==> src/rtl/piggy_bank_ctrl.sv <==
// piggy_bank_ctrl: shares one balance register between round-robin coin credits and a withdraw port.
// Define PB_AUDIT_EN to add the o_credit_count / o_debit_count audit counters.
module piggy_bank_ctrl #(
    parameter int unsigned            NUM_SLOTS = 4,
    parameter int unsigned            BAL_W     = 16,
    parameter int unsigned            PEND_W    = 3,
    parameter int unsigned            WDR_W     = 8,
    parameter logic [8*NUM_SLOTS-1:0] DENOM     = 32'h0A050201
) (
    input  logic                 i_clk,
    input  logic                 i_reset,
    input  logic [NUM_SLOTS-1:0] i_coin,
    input  logic                 i_wdr_req,
    input  logic [WDR_W-1:0]     i_wdr_amt,
    output logic                 o_wdr_ack,
    output logic                 o_wdr_nack,
    output logic [BAL_W-1:0]     o_balance,
    output logic                 o_credit_pulse,
    output logic                 o_coin_drop,
    output logic                 o_overflow_err
`ifdef PB_AUDIT_EN
    ,
    output logic [15:0]          o_credit_count,
    output logic [15:0]          o_debit_count
`endif
);
    localparam int unsigned IDX_W = $clog2(NUM_SLOTS);

    typedef enum logic [1:0] {IDLE, CREDIT, DEBIT, WDONE} state_t;

    state_t               r_state, w_state_nxt;
    logic [NUM_SLOTS-1:0] r_coin_prev;
    logic [PEND_W-1:0]    r_pend [NUM_SLOTS];
    logic [IDX_W-1:0]     r_rr;
    logic [IDX_W-1:0]     r_slot;
    logic [WDR_W-1:0]     r_amt;
    logic [BAL_W-1:0]     r_balance;
    logic                 r_wdr_ack;
    logic                 r_wdr_nack;
    logic                 r_credit_pulse;
    logic                 r_coin_drop;
    logic                 r_overflow_err;

    logic [NUM_SLOTS-1:0] w_evt;
    logic [NUM_SLOTS-1:0] w_full;
    logic [NUM_SLOTS-1:0] w_grant_vec;
    logic                 w_found;
    logic                 w_grant;
    logic                 w_latch_amt;
    logic                 w_drop;
    logic                 w_cover;
    logic                 w_sat;
    logic [IDX_W-1:0]     w_grant_idx;
    logic [IDX_W-1:0]     w_rr_nxt;
    logic [BAL_W-1:0]     w_denom;
    logic [BAL_W-1:0]     w_amt_ext;
    logic [BAL_W:0]       w_sum;

    assign w_evt = i_coin & ~r_coin_prev;

    // Round-robin search: slots at or above the pointer first, then wrap to the low slots.
    always_comb begin
        w_found     = 1'b0;
        w_grant_idx = '0;
        w_full      = '0;
        for (int unsigned i = 0; i < NUM_SLOTS; i++) begin
            w_full[i] = (r_pend[i] == '1);
            if (!w_found && (i >= 32'(r_rr)) && (r_pend[i] != '0)) begin
                w_found     = 1'b1;
                w_grant_idx = IDX_W'(i);
            end
        end
        for (int unsigned i = 0; i < NUM_SLOTS; i++) begin
            if (!w_found && (i < 32'(r_rr)) && (r_pend[i] != '0)) begin
                w_found     = 1'b1;
                w_grant_idx = IDX_W'(i);
            end
        end
    end

    always_comb begin
        w_state_nxt = r_state;
        w_grant     = 1'b0;
        w_latch_amt = 1'b0;
        case (r_state)
            IDLE: begin
                if (i_wdr_req) begin
                    w_latch_amt = 1'b1;
                    w_state_nxt = DEBIT;
                end else if (w_found) begin
                    w_grant     = 1'b1;
                    w_state_nxt = CREDIT;
                end
            end
            CREDIT:  w_state_nxt = IDLE;
            DEBIT:   w_state_nxt = WDONE;
            WDONE:   if (!i_wdr_req) w_state_nxt = IDLE;
            default: w_state_nxt = IDLE;
        endcase
    end

    always_comb begin
        w_grant_vec = '0;
        if (w_grant) w_grant_vec[w_grant_idx] = 1'b1;
    end

    assign w_drop    = |(w_evt & w_full & ~w_grant_vec);
    assign w_rr_nxt  = (w_grant_idx == IDX_W'(NUM_SLOTS - 1)) ? '0 : w_grant_idx + IDX_W'(1);
    assign w_denom   = BAL_W'(DENOM[8*r_slot +: 8]);
    assign w_sum     = {1'b0, r_balance} + {1'b0, w_denom};
    assign w_sat     = w_sum[BAL_W];
    assign w_amt_ext = BAL_W'(r_amt);
    assign w_cover   = (w_amt_ext <= r_balance);

    always_ff @(posedge i_clk) begin
        if (i_reset) begin
            r_state        <= IDLE;
            r_coin_prev    <= '0;
            r_rr           <= '0;
            r_slot         <= '0;
            r_amt          <= '0;
            r_balance      <= '0;
            r_wdr_ack      <= 1'b0;
            r_wdr_nack     <= 1'b0;
            r_credit_pulse <= 1'b0;
            r_coin_drop    <= 1'b0;
            r_overflow_err <= 1'b0;
            for (int unsigned i = 0; i < NUM_SLOTS; i++) r_pend[i] <= '0;
        end else begin
            r_state        <= w_state_nxt;
            r_coin_prev    <= i_coin;
            r_wdr_ack      <= 1'b0;
            r_wdr_nack     <= 1'b0;
            r_credit_pulse <= 1'b0;
            r_coin_drop    <= w_drop;
            // A same-cycle edge and grant on one slot cancel, so a full counter never drops then.
            for (int unsigned i = 0; i < NUM_SLOTS; i++) begin
                if (w_evt[i] && !w_grant_vec[i]) begin
                    if (!w_full[i]) r_pend[i] <= r_pend[i] + PEND_W'(1);
                end else if (!w_evt[i] && w_grant_vec[i]) begin
                    r_pend[i] <= r_pend[i] - PEND_W'(1);
                end
            end
            if (w_grant) begin
                r_slot <= w_grant_idx;
                r_rr   <= w_rr_nxt;
            end
            if (w_latch_amt) r_amt <= i_wdr_amt;
            case (r_state)
                CREDIT: begin
                    r_balance      <= w_sat ? '1 : w_sum[BAL_W-1:0];
                    r_credit_pulse <= 1'b1;
                    if (w_sat) r_overflow_err <= 1'b1;
                end
                DEBIT: begin
                    if (w_cover) begin
                        r_balance <= r_balance - w_amt_ext;
                        r_wdr_ack <= 1'b1;
                    end else begin
                        r_wdr_nack <= 1'b1;
                    end
                end
                default: ;
            endcase
        end
    end

    assign o_wdr_ack      = r_wdr_ack;
    assign o_wdr_nack     = r_wdr_nack;
    assign o_balance      = r_balance;
    assign o_credit_pulse = r_credit_pulse;
    assign o_coin_drop    = r_coin_drop;
    assign o_overflow_err = r_overflow_err;

`ifdef PB_AUDIT_EN
    logic [15:0] r_credit_count;
    logic [15:0] r_debit_count;

    always_ff @(posedge i_clk) begin
        if (i_reset) begin
            r_credit_count <= '0;
            r_debit_count  <= '0;
        end else begin
            if (r_state == CREDIT)           r_credit_count <= r_credit_count + 16'd1;
            if (r_state == DEBIT && w_cover) r_debit_count  <= r_debit_count + 16'd1;
        end
    end

    assign o_credit_count = r_credit_count;
    assign o_debit_count  = r_debit_count;
`else
    // Default build carries no audit state.
`endif

endmodule
==> config.mk <==
export PLATFORM = asap7
export DESIGN_NAME = piggy_bank_ctrl
export DESIGN_NICKNAME = d
export VERILOG_FILES = /design/src/rtl/piggy_bank_ctrl.sv
export SDC_FILE = /design/constraint.sdc
export NUM_CORES = 1
export LEC_CHECK = 0
export BUFFER_PORTS_ARGS = -buffer_cell BUFx2_ASAP7_75t_R
export CORE_MARGIN = 1
export CORE_UTILIZATION = 55
export CORNER = BC
export CTS_BUF_LIST = BUFx4_ASAP7_75t_R
export DETAILED_ROUTE_END_ITERATION = 10
export GPL_TIMING_DRIVEN = 0
export PLACE_DENSITY = 0.76
export SYNTH_ARGS = -nofsm -noshare
export SYNTH_HDL_FRONTEND = slang
export SYNTH_SLANG_ARGS = --single-unit
==> constraint.sdc <==
# times in ps, capacitances in fF
create_clock -name i_clk -period 385 [get_ports i_clk]
set_clock_uncertainty 15 [all_clocks]
set_input_delay 19.25 -clock i_clk [delete_from_list [all_inputs] [get_ports i_clk]]
set_output_delay 19.25 -clock i_clk [all_outputs]
set_load 5 [all_outputs]
==> Word level (Yosys, flattened, before mapping) <==
Memories as Yosys holds them, arrays and structs flattened.
Cells that the tools add are included.
{ "word_totals": {"ff_bits": 39, "mem_bits_rw": 12, "in_bits": 15, "output_inout_bits": 21, "wordCells": 178, "memories": 1} }
{ "classes": {"n_addsub": 11, "magnitude_cmp": 9, "n_eq_ne": 11, "n_shift": 1, "mux": 74, "bitwise": 14, "n_reduce_logical": 46} }
{ "mem_list": {"columns": ["memory", "words", "width", "rd", "rd_clocked_by_memory_dff", "wr", "line", "rtl"], "rows": [
  ["r_pend", 4, 3, 4, 0, 4, "33", "logic [PEND_W-1:0] r_pend [NUM_SLOTS];"]
]} }
{ "op_table": {"columns": ["cell", "n"], "rows": [
  ["2-to-1 mux 1 bit", 51],
  ["2-to-1 mux 16 bit", 2],
  ["one-hot mux 16 bit (2 select lines)", 1],
  ["variable part select 32 x 6 -> 8 bit, first input constant", 1],
  ["2-to-1 mux 3 bit", 8],
  ["logical AND 1 bit", 21],
  ["2-to-1 mux 2 bit", 9],
  ["adder 16 x 8 -> 17 bit", 1],
  ["less-or-equal comparator 8 x 16 -> 1 bit", 1],
  ["subtractor 16 x 8 -> 16 bit", 1],
  ["logical NOT 1 bit", 14],
  ["adder 3 x 1 -> 3 bit, second input constant", 4],
  ["bitwise AND 4 bit", 3],
  ["== test 3 bit, second input constant", 4],
  ["nonzero test 3 bit", 4],
  ["subtractor 3 x 1 -> 3 bit, second input constant", 4],
  ["NOT 4 bit", 2],
  ["bitwise OR 1 bit", 8],
  ["one-hot mux 2 bit (4 select lines)", 1],
  ["== test 2 bit, second input constant", 3],
  ["AND reduction 2 bit", 3],
  [">= comparator 1 x 2 -> 1 bit, first input constant", 2],
  ["< comparator 1 x 2 -> 1 bit, first input constant", 2],
  ["2-to-1 mux 4 bit", 1],
  ["14 further kinds", 15]
]} }

==> Depth between registers and ports, before layout <==
Gate-level depths: netlist (run 1).
An unclocked memory read counts as a cell.
{ "logic_depth": {"word_depth": 39, "depth_mapped": 12, "depth_no_buf": 11} }

==> Worst setup path after synthesis (run 1) <==
Ideal clock, no wire load.
{ "synth_timing": {"kind": "register to register", "startpoint": "register r_slot[0]", "endpoint": "register r_balance[0] (netlist: o_balance[0])", "setup_ps": 13.5, "arrival_ps": 323.1, "required_time_ps": 356.5, "path_slack_ps": 33.3, "stages_incl_launch_ff": 12, "path_buffers": 0, "period_less_slack_ps": 351.7, "cell_sequence": "DFFHQNx1 INVx1 OR2x2 FAx1 FAx1 OR5x1 OR4x1 OR3x2 AND2x4 AO32x1 OA211x2 AOI211x1"} }
{ "synth_between": {"elab_chain_len": 4} }
{ "synth_lines": {"columns": ["item", "line", "rtl"], "rows": [
  ["start: declaration", "35", "logic [IDX_W-1:0] r_slot;"],
  ["start signal: assignment", "145", "r_slot <= w_grant_idx;"],
  ["variable part select 32 x 6 -> 8 bit", "109", "assign w_denom = BAL_W'(DENOM[8*r_slot +: 8]);"],
  ["adder 16 x 8 -> 17 bit", "110", "assign w_sum = {1'b0, r_balance} + {1'b0, w_denom};"],
  ["2-to-1 mux 16 bit", "151", "r_balance <= w_sat ? '1 : w_sum[BAL_W-1:0];"],
  ["one-hot mux 16 bit (2 select lines)", "149", "case (r_state)"],
  ["end signal: assignment", "151", null],
  ["end signal: assignment", "157", "r_balance <= r_balance - w_amt_ext;"],
  ["end: declaration", "37", "logic [BAL_W-1:0] r_balance;"]
]} }
Every way passes these cells.
A chain may end at the register's enable or synchronous reset.

==> Worst setup path after layout (run 1) <==
Same ends and word-level chain as after synthesis.

==> impl_metrics.tcl, run 1 <==
set metrics [dict create \
    placedCellCount 540 \
    run_status "completed" \
    crit_slowest_cell "DFFHQNx1" \
    grt_max_degree 17 \
    routedWlPerCell_um 1.94 \
    clock_latency_ps 47 \
    avgSynthCellArea_sq_um 0.126 \
    ys_seq_area_share_pct 27.3 \
    ant_nets 0 \
    wl_um 1130 \
    via_count 4368 \
    core.rowCount 36 \
    wl_m2_um 443 \
    final_hold_viol_count 0 \
    yosys_register_bits 51 \
    io_pins 36 \
    period_share_pct 97.0 \
    hold_slack_ps 0.648 \
    dp_hpwl_um 830 \
    min_period_ps 374 \
    grt_overflow_total 0 \
    dieArea_sq_um 143 \
    post_cts_resize_count 0 \
    power.leakage_nw 39.5 \
    final_common_cell "BUFx2" \
    cp_data_arrival_time_ps 391 \
    n_antenna_cell 0 \
    ir_worst_vdd_mv 4.48 \
    clk_path_buf_depth 2 \
    worstSetupPathType "register to register" \
    ys_warn_count 1 \
    area_growth_pct 14.5 \
    routed_via_density 7.51 \
    fin_nets 528 \
    cts_tree "done" \
    die_h_um 12.0 \
    crit_required_ps 403 \
    start_util_pct 56.8 \
    drt_first_iter_violations 178 \
    finalMaxSlewViolations 0 \
    placedInstanceArea_sq_um 59.2 \
    rsz0062_at_grt "false" \
    drv_cap 0 \
    design_area_sq_um 62.5 \
    power_density_nw_per_um2 15800 \
    end_kind "register" \
    cts_sinks 51 \
    first_pass_iters 4 \
    core_area_sq_um 96.1 \
    max_slew_margin_pct 81.8 \
    synth_top_area_share_pct 27.3 \
    postSynthCellCount 433 \
    die_w_um 12.0 \
    min-delay-path-class "primary input to register" \
    synth_area_leaders "DFFHQNx1 (27%), OA211x2 (5.6%), AND2x2 (4.8%), NAND2x1 (4.8%), AOI211x1 (4.5%)" \
    start_kind "register" \
    syn-cell-area_sq_um 54.5 \
    syn_nets 452 \
    cts_buffers 5 \
    finish.utilization_pct 65.0 \
    wl_m3_um 543 \
    path_cells "INVx1, OR2x2, FAx1, FAx1, OR5x1, OR4x1, OR3x2, AND2x4, AO32x1, OA211x2, AOI211x1" \
    grt_usage_pct 10.0 \
    fin_cells 582 \
    cp_common_cell "FAx1" \
    mostFrequentLayoutCells "BUFx2 (90), DFFHQNx1 (51), INVx1 (48)" \
    yosysUniqueCellTypes 41 \
    cts.clk_slew.worst_paths_ps 25 \
    crit_fanout 10 \
    tns_ps 0 \
    synth_top_cell_by_area "DFFHQNx1" \
    gp_congestion 0.563 \
    dr_wl_m4_um 121 \
    drive_above_1_share_pct 43.7 \
    critPathMaxStageDelay_ps 54 \
    htreeDepth 2 \
    cts-root-buf "BUFx4" \
    grt_pass1_wl_um 1840 \
    grt_pass1_vias 3991 \
    fmax_mhz 2680 \
    worst_pin_slew_ps 58.1 \
    drc_errors 0 \
    setup_viol 0 \
    port-buffer-count 35 \
]
## power by group
| group | internal [mW] | switching [mW] |
|---|---|---|
| registers | 0.256 | 0.0367 |
| clock network | 0.0363 | 0.0721 |
| logic | 0.271 | 0.313 |
## critical path, delay by kind of cell (launching register included)
kind,cells,cell delay (ps)
buffers and inverters,1,12
AND/OR/NAND/NOR,5,159
adder cells (fa/ha/maj),2,56
flip-flops,1,54
AO/OA/AOI/OAI,3,61
## final timing paths
kind,start,end,slack [ps],cells after the start
setup / recovery,r_slot[0],o_balance[0],11,11
hold / removal,i_wdr_amt[1],r_amt[1],0.6,4
setup reg to reg,r_slot[0],o_balance[0],11,11
hold reg to reg,o_overflow_err,o_overflow_err,31,2
## through the flow
step / total power, mW / setup slack, ps
6_report: 0.985 / 11.4
4_1_cts: 0.982 / 6.45
5_1_grt: 1.01 / 2.02
2_1_floorplan: 0.801 / 33.3
3_3_place_gp: 0.866 / 12.2
3_5_place_dp: 0.871 / 11.6
## registers in the layout, summed over array words and instances (netlist names)
name,count
o_balance,16
r_pend,12
r_amt,8
r_coin_prev,4
r_rr,2
r_slot,2
r_state,2
o_coin_drop,1
o_credit_pulse,1
o_overflow_err,1
o_wdr_ack,1
o_wdr_nack,1
## area by class of cell
class / instances / area, sq um
Multi-Input combinational cell: 309 / 35.7
Fill cell: 533 / 33.6
Sequential cell: 51 / 14.9
Timing Repair Buffer: 69 / 5.06
Inverter: 48 / 2.10
Tap cell: 72 / 2.10
Buffer: 25 / 1.91
Clock buffer: 5 / 0.510
Clock inverter: 3 / 0.248
## cells in the mapped netlist (all sizes together)
library cell / instances
AND2: 31
AND3: 17
AND4: 8
AND5: 4
AO21: 17
AO22: 4
AO221: 6
AO222: 2
AO31: 1
AO32: 5
AOI21: 9
AOI211: 14
AOI22: 6
AOI221: 6
BUF: 25
DFFHQN: 51
FA: 4
INV: 48
MAJ: 5
NAND2: 30
NAND3: 4
NOR2: 13
NOR3: 1
OA21: 20
OA211: 26
OA22: 1
OA221: 2
OA222: 1
OA31: 5
OAI21: 7
OAI22: 3
OR2: 12
OR3: 20
OR4: 8
OR5: 3
XNOR2: 13
XOR2: 1
## logic make-up (layout without fill, tap and decap cells)
| group | Yosys count | after routing | synth area share, % |
|---|---|---|---|
| adder cells (fa/ha/maj) | 9 | 9 | 2.70 |
| flip-flops | 51 | 51 | 27.3 |
| XOR/XNOR | 14 | 14 | 4.12 |
| AND/OR/NAND/NOR | 151 | 151 | 25.8 |
| AO/OA/AOI/OAI | 135 | 135 | 32.7 |
| buffers and inverters | 73 | 150 | 7.35 |
## routing by layer
layer / global-route usage (%) / share of wire (%)
M7: 0 / 0
M3: 19.6 / 48
M5: 2.20 / 2.0
M4: 3.22 / 11
M6: 0 / 0
M2: 23.8 / 39
## repair_timing
action	CTS	global route
setup buffers	0	2
endpoints found under the hold margin	18	0
hold buffers	32	0
endpoints found under the setup margin	0	3
Power figures use the tool's default switching activity.
==> run 2, diff against run 1 <==
clock period = 430 ps   (was 385 ps; I/O delays follow)
==> run 2 against run 1 <==
  * Clock power decreased by 9.6%
  * Global-route usage is the same
  * First-iteration DRC count rose by 3.4%
  * Via count down 0.46%
  * Fmax is 2.1% lower
  * Flip-flop and latch count is the same
  * Final cell count shrank 0.52%
  * Sequential share of layout area grew 0.095 points
  * Power decreased by 11%
  * Largest cell class unchanged
==> impl_metrics.tcl, run 2 (same netlist as run 1, synthesis figures left out) <==
set metrics [dict create \
    run_status "completed" \
    drive_above_1_share_pct 43.4 \
    via_count 4348 \
    final.fill_count 534 \
    io_pins 36 \
    design_area_sq_um 62.2 \
    p_total_mw 0.881 \
    crit_required_ps 448 \
    worstSetupPathType "register to register" \
    ant_nets 0 \
    routed_via_density 7.51 \
    preCtsSetupSlack_ps 56.6 \
    clk_path_buf_depth 2 \
    gp_congestion 0.563 \
    drt_first_iter_violations 184 \
    fin_nets 525 \
    grt_pass1_wl_um 1840 \
    first_pass_iters 4 \
    tns_ps 0 \
    period_share_pct 88.7 \
    dieArea_sq_um 143 \
    power_density_nw_per_um2 14200 \
    cts_tree "done" \
    core.rowCount 36 \
    multi_input_area_sq_um 35.7 \
    setup_viol 0 \
    end_kind "register" \
    port-buffer-count 35 \
    cts_buffers 5 \
    cp_data_arrival_time_ps 399 \
    start_kind "register" \
    drc_errors 0 \
    grt_max_degree 17 \
    cts_setup_buffers 0 \
    power.leakage_nw 39.1 \
    post_cts_resize_count 0 \
    cts_sinks 51 \
    drv_cap 0 \
    htreeDepth 2 \
    placedInstanceArea_sq_um 59.2 \
    core_area_sq_um 96.1 \
    wl_um 1130 \
    setup_ws_ps 48.5 \
    start_util_pct 56.8 \
    worst_pin_slew_ps 75.0 \
    rsz0062_at_grt "false" \
    final_hold_viol_count 0 \
    min_path_cells 4 \
    min_period_ps 381 \
    clock_latency_ps 47 \
    routedWlPerCell_um 1.94 \
    cts.clk_slew.worst_paths_ps 25 \
    fmax_mhz 2620 \
    min-delay-path-class "primary input to register" \
    grt_usage_pct 10.0 \
    crit_fanout 10 \
    rr_worst_depth 11 \
    die_w_um 12.0 \
    grt_overflow_total 0 \
    ir_worst_vdd_mv 4.03 \
    n_antenna_cell 0 \
    max_slew_margin_pct 76.6 \
    die_h_um 12.0 \
    dp_hpwl_um 830 \
    final_common_cell "BUFx2" \
    cts-root-buf "BUFx4" \
    area_growth_pct 14.1 \
    register_area_sq_um 14.9 \
    finish.utilization_pct 64.8 \
    finalMaxSlewViolations 0 \
    mostFrequentLayoutCells "BUFx2 (89), DFFHQNx1 (51), INVx1 (48)" \
    grt_pass1_vias 3991 \
    largest_reg_flops 16 \
]
==> run 2: where the power goes <==
group,internal (mW),total (mW),switching [mW]
clock,0.0325,0.0976,0.0650
combinational,0.242,0.522,0.279
sequential,0.229,0.262,0.0328
total,0.504,0.881,0.377
==> run 2: layout make-up <==
class,count,share of cell area (%)
Timing Repair Buffer,66,7.73
Tap cell,72,3.37
Clock buffer,5,0.820
Sequential cell,51,23.9
Inverter,48,3.37
Buffer,25,3.07
Clock inverter,3,0.398
Multi-Input combinational cell,309,57.3
==> run 2: worst paths after layout <==
kind | from | endpoint | slack, ps
min | i_wdr_amt[0] | r_amt[0] | 2
max reg2reg | r_slot[0] | o_balance[0] | 49
min reg2reg | o_overflow_err | o_overflow_err | 31
max | r_slot[0] | o_balance[0] | 49
==> run 2: stage by stage <==
| stage | hold WS (ps) | cells |
|---|---|---|
| detailed placement | 21.2 | 540 |
| CTS | 1.78 | 579 |
| global route | 1.54 | 579 |
| finish | 1.81 | 579 |
| global placement | 21.3 | 540 |
| floorplan | 8.65 | 433 |
==> run 2: critical path, stage by stage, from the launching register on <==
cell      delay, ps
DFFHQNx1         53
INVx1            12
OR2x2            21
FAx1             22
FAx1             39
OR5x1            48
OR4x1            37
OR3x2            33
AND2x4           22
AO32x1           25
OA211x2          26
AOI211x1         10
==> run 2: repair_timing <==
item	CTS	global route
hold buffers	31	0
setup endpoints to repair	0	0
endpoints found under the hold margin	17	0
==> run 2: metal layers <==
layer,up-vias,routed length [um],global-route usage (%)
M1,1705,-,-
M2,2345,435,23.8
M3,274,538,19.6
M4,24,130,3.22
M5,0,22,2.20
M6,0,0,0
M7,-,0,0
==> run 3, diff against run 2 <==
==> constraint.sdc (replaced) <==
# times in ps, capacitances in fF
create_clock -name i_clk -period 430 [get_ports i_clk]
set_clock_uncertainty 15 [all_clocks]
set_input_delay 64.5 -clock i_clk [delete_from_list [all_inputs] [get_ports i_clk]]
set_output_delay 64.5 -clock i_clk [all_outputs]
set_load 5 [all_outputs]
==> run 3 against run 2 <==
  * Count of clock-buffer cells in the layout did not move
  * Via count down 3.4%
  * Fmax increased by 0.30%
  * Power fell by 0.76%
  * Final area is 3.6% lower
  * Critical path type unchanged
==> impl_metrics.tcl, run 3 (same netlist as run 1, synthesis figures left out) <==
set metrics [dict create \
    worst-path-stages 11 \
    min_path_cells 2 \
    fin_nets 494 \
    fin_cells 548 \
    core_area_sq_um 96.1 \
    first_pass_iters 4 \
    cts_sinks 51 \
    cts_setup_buffers 0 \
    drive_above_1_share_pct 39.7 \
    post_cts_resize_count 0 \
    wl_um 1100 \
    crit_fanout 10 \
    gp_congestion 0.563 \
    core.rowCount 36 \
    dp_hpwl_um 830 \
    path_cells "INVx1, OR2x2, FAx1, FAx1, OR5x1, OR4x1, OR3x2, AND2x4, AO32x1, OA211x2, AOI211x1" \
    register_area_sq_um 14.9 \
    crit_required_ps 448 \
    mostFrequentLayoutCells "BUFx2 (58), DFFHQNx1 (51), INVx1 (48)" \
    hold_slack_ps 14.3 \
    routed_via_density 7.67 \
    start_util_pct 56.8 \
    period_share_pct 88.4 \
    min_period_ps 380 \
    end_kind "register" \
    clk_path_buf_depth 2 \
    tns_ps 0 \
    htreeDepth 2 \
    run_status "completed" \
    cts-root-buf "BUFx4" \
    worstSetupPathType "register to register" \
    n_antenna_cell 0 \
    path_delay_family "simple AND/OR/NAND/NOR gates" \
    grt_max_degree 17 \
    area_growth_pct 9.92 \
    drv_cap 0 \
    rr_worst_depth 11 \
    die_w_um 12.0 \
    setup_ws_ps 49.7 \
    placedCellCount 540 \
    power_density_nw_per_um2 14600 \
    rsz0062_at_grt "false" \
    preCtsSetupSlack_ps 56.6 \
    setup_viol 0 \
    largest_reg_flops 16 \
    fmax_mhz 2630 \
    grt_pass1_vias 3830 \
    cts.clk_slew.worst_paths_ps 24 \
    cp.buffers_inverters 1 \
    start_kind "register" \
    grt_pass1_wl_um 1790 \
    dieArea_sq_um 143 \
    port-buffer-count 35 \
    final.fill_count 539 \
    ir_worst_vdd_mv 4.02 \
    drt_first_iter_violations 176 \
    grt_overflow_total 0 \
    multi_input_area_sq_um 35.7 \
    final_hold_viol_count 0 \
    die_h_um 12.0 \
    ant_nets 0 \
    grt_usage_pct 9.74 \
    p_total_mw 0.874 \
    drc_errors 0 \
    r2r_slack_ps 50 \
    max_slew_margin_pct 76.5 \
    cp_common_cell "FAx1" \
    io_pins 36 \
    cp_data_arrival_time_ps 398 \
    ctsHoldBuffers 0 \
    via_count 4202 \
    critPathMaxStageDelay_ps 53 \
    clock_latency_ps 46 \
    finalMaxSlewViolations 0 \
    routedWlPerCell_um 2.01 \
    final_common_cell "BUFx2" \
    worst_pin_slew_ps 75.3 \
    cts_tree "done" \
    crit_slowest_cell "DFFHQNx1" \
    cts_buffers 5 \
    min-delay-path-class "primary input to register" \
    power.leakage_nw 37.8 \
]
-- run 3: cell types whose count changed in the layout (fill, tap and decap cells not counted) --
cell,before,now
BUFx2,89,58
-- run 3: layout make-up --
class                           count  share of cell area (%)
Multi-Input combinational cell    309                    59.5
Sequential cell                    51                    24.8
Timing Repair Buffer               35                    4.26
Inverter                           48                    3.50
Tap cell                           72                    3.50
Buffer                             25                    3.19
Clock buffer                        5                   0.851
Clock inverter                      3                   0.413
-- run 3: metrics by stage --
| stage | utilization [%] | instance area, sq um |
|---|---|---|
| 3_3_place_gp | 61.6 | 59.2 |
| 5_1_grt | 62.4 | 60.0 |
| 6_report | 62.4 | 60.0 |
| 3_5_place_dp | 61.6 | 59.2 |
| 4_1_cts | 62.4 | 60.0 |
| 2_1_floorplan | - | 54.5 |
-- run 3: layer usage --
metal  part of all wire (%)  track usage, %  vias to the layer above  wire length, um
M6                        0               0                        0                0
M5                      2.2            2.20                        0               24
M1                        -               -                     1643                -
M3                       47            18.6                      266              516
M2                       39            23.6                     2266              428
M4                       12            3.19                       27              133
M7                        0               0                        -                0
-- run 3: worst reg2reg max path, delay by kind of cell (launching register included) --
kind,cells,stage delay [ps]
AO/OA/AOI/OAI,3,63
adder cells (fa/ha/maj),2,62
buffers and inverters,1,13
flip-flops,1,53
AND/OR/NAND/NOR,5,163
-- run 3: where the power goes --
part           internal [mW]  leakage, nW  switching (mW)  total (mW)
Clock                 0.0325        0.560          0.0644      0.0969
Combinational          0.238         28.9           0.278       0.516
Sequential             0.229         8.29          0.0328       0.262
Total                  0.499         37.8           0.375       0.874
-- run 3: worst paths after layout --
path                         end            from
setup reg to reg    o_balance[0]       r_slot[0]
hold reg to reg   o_overflow_err  o_overflow_err
setup / recovery    o_balance[0]       r_slot[0]
hold / removal    r_coin_prev[1]       i_coin[1]
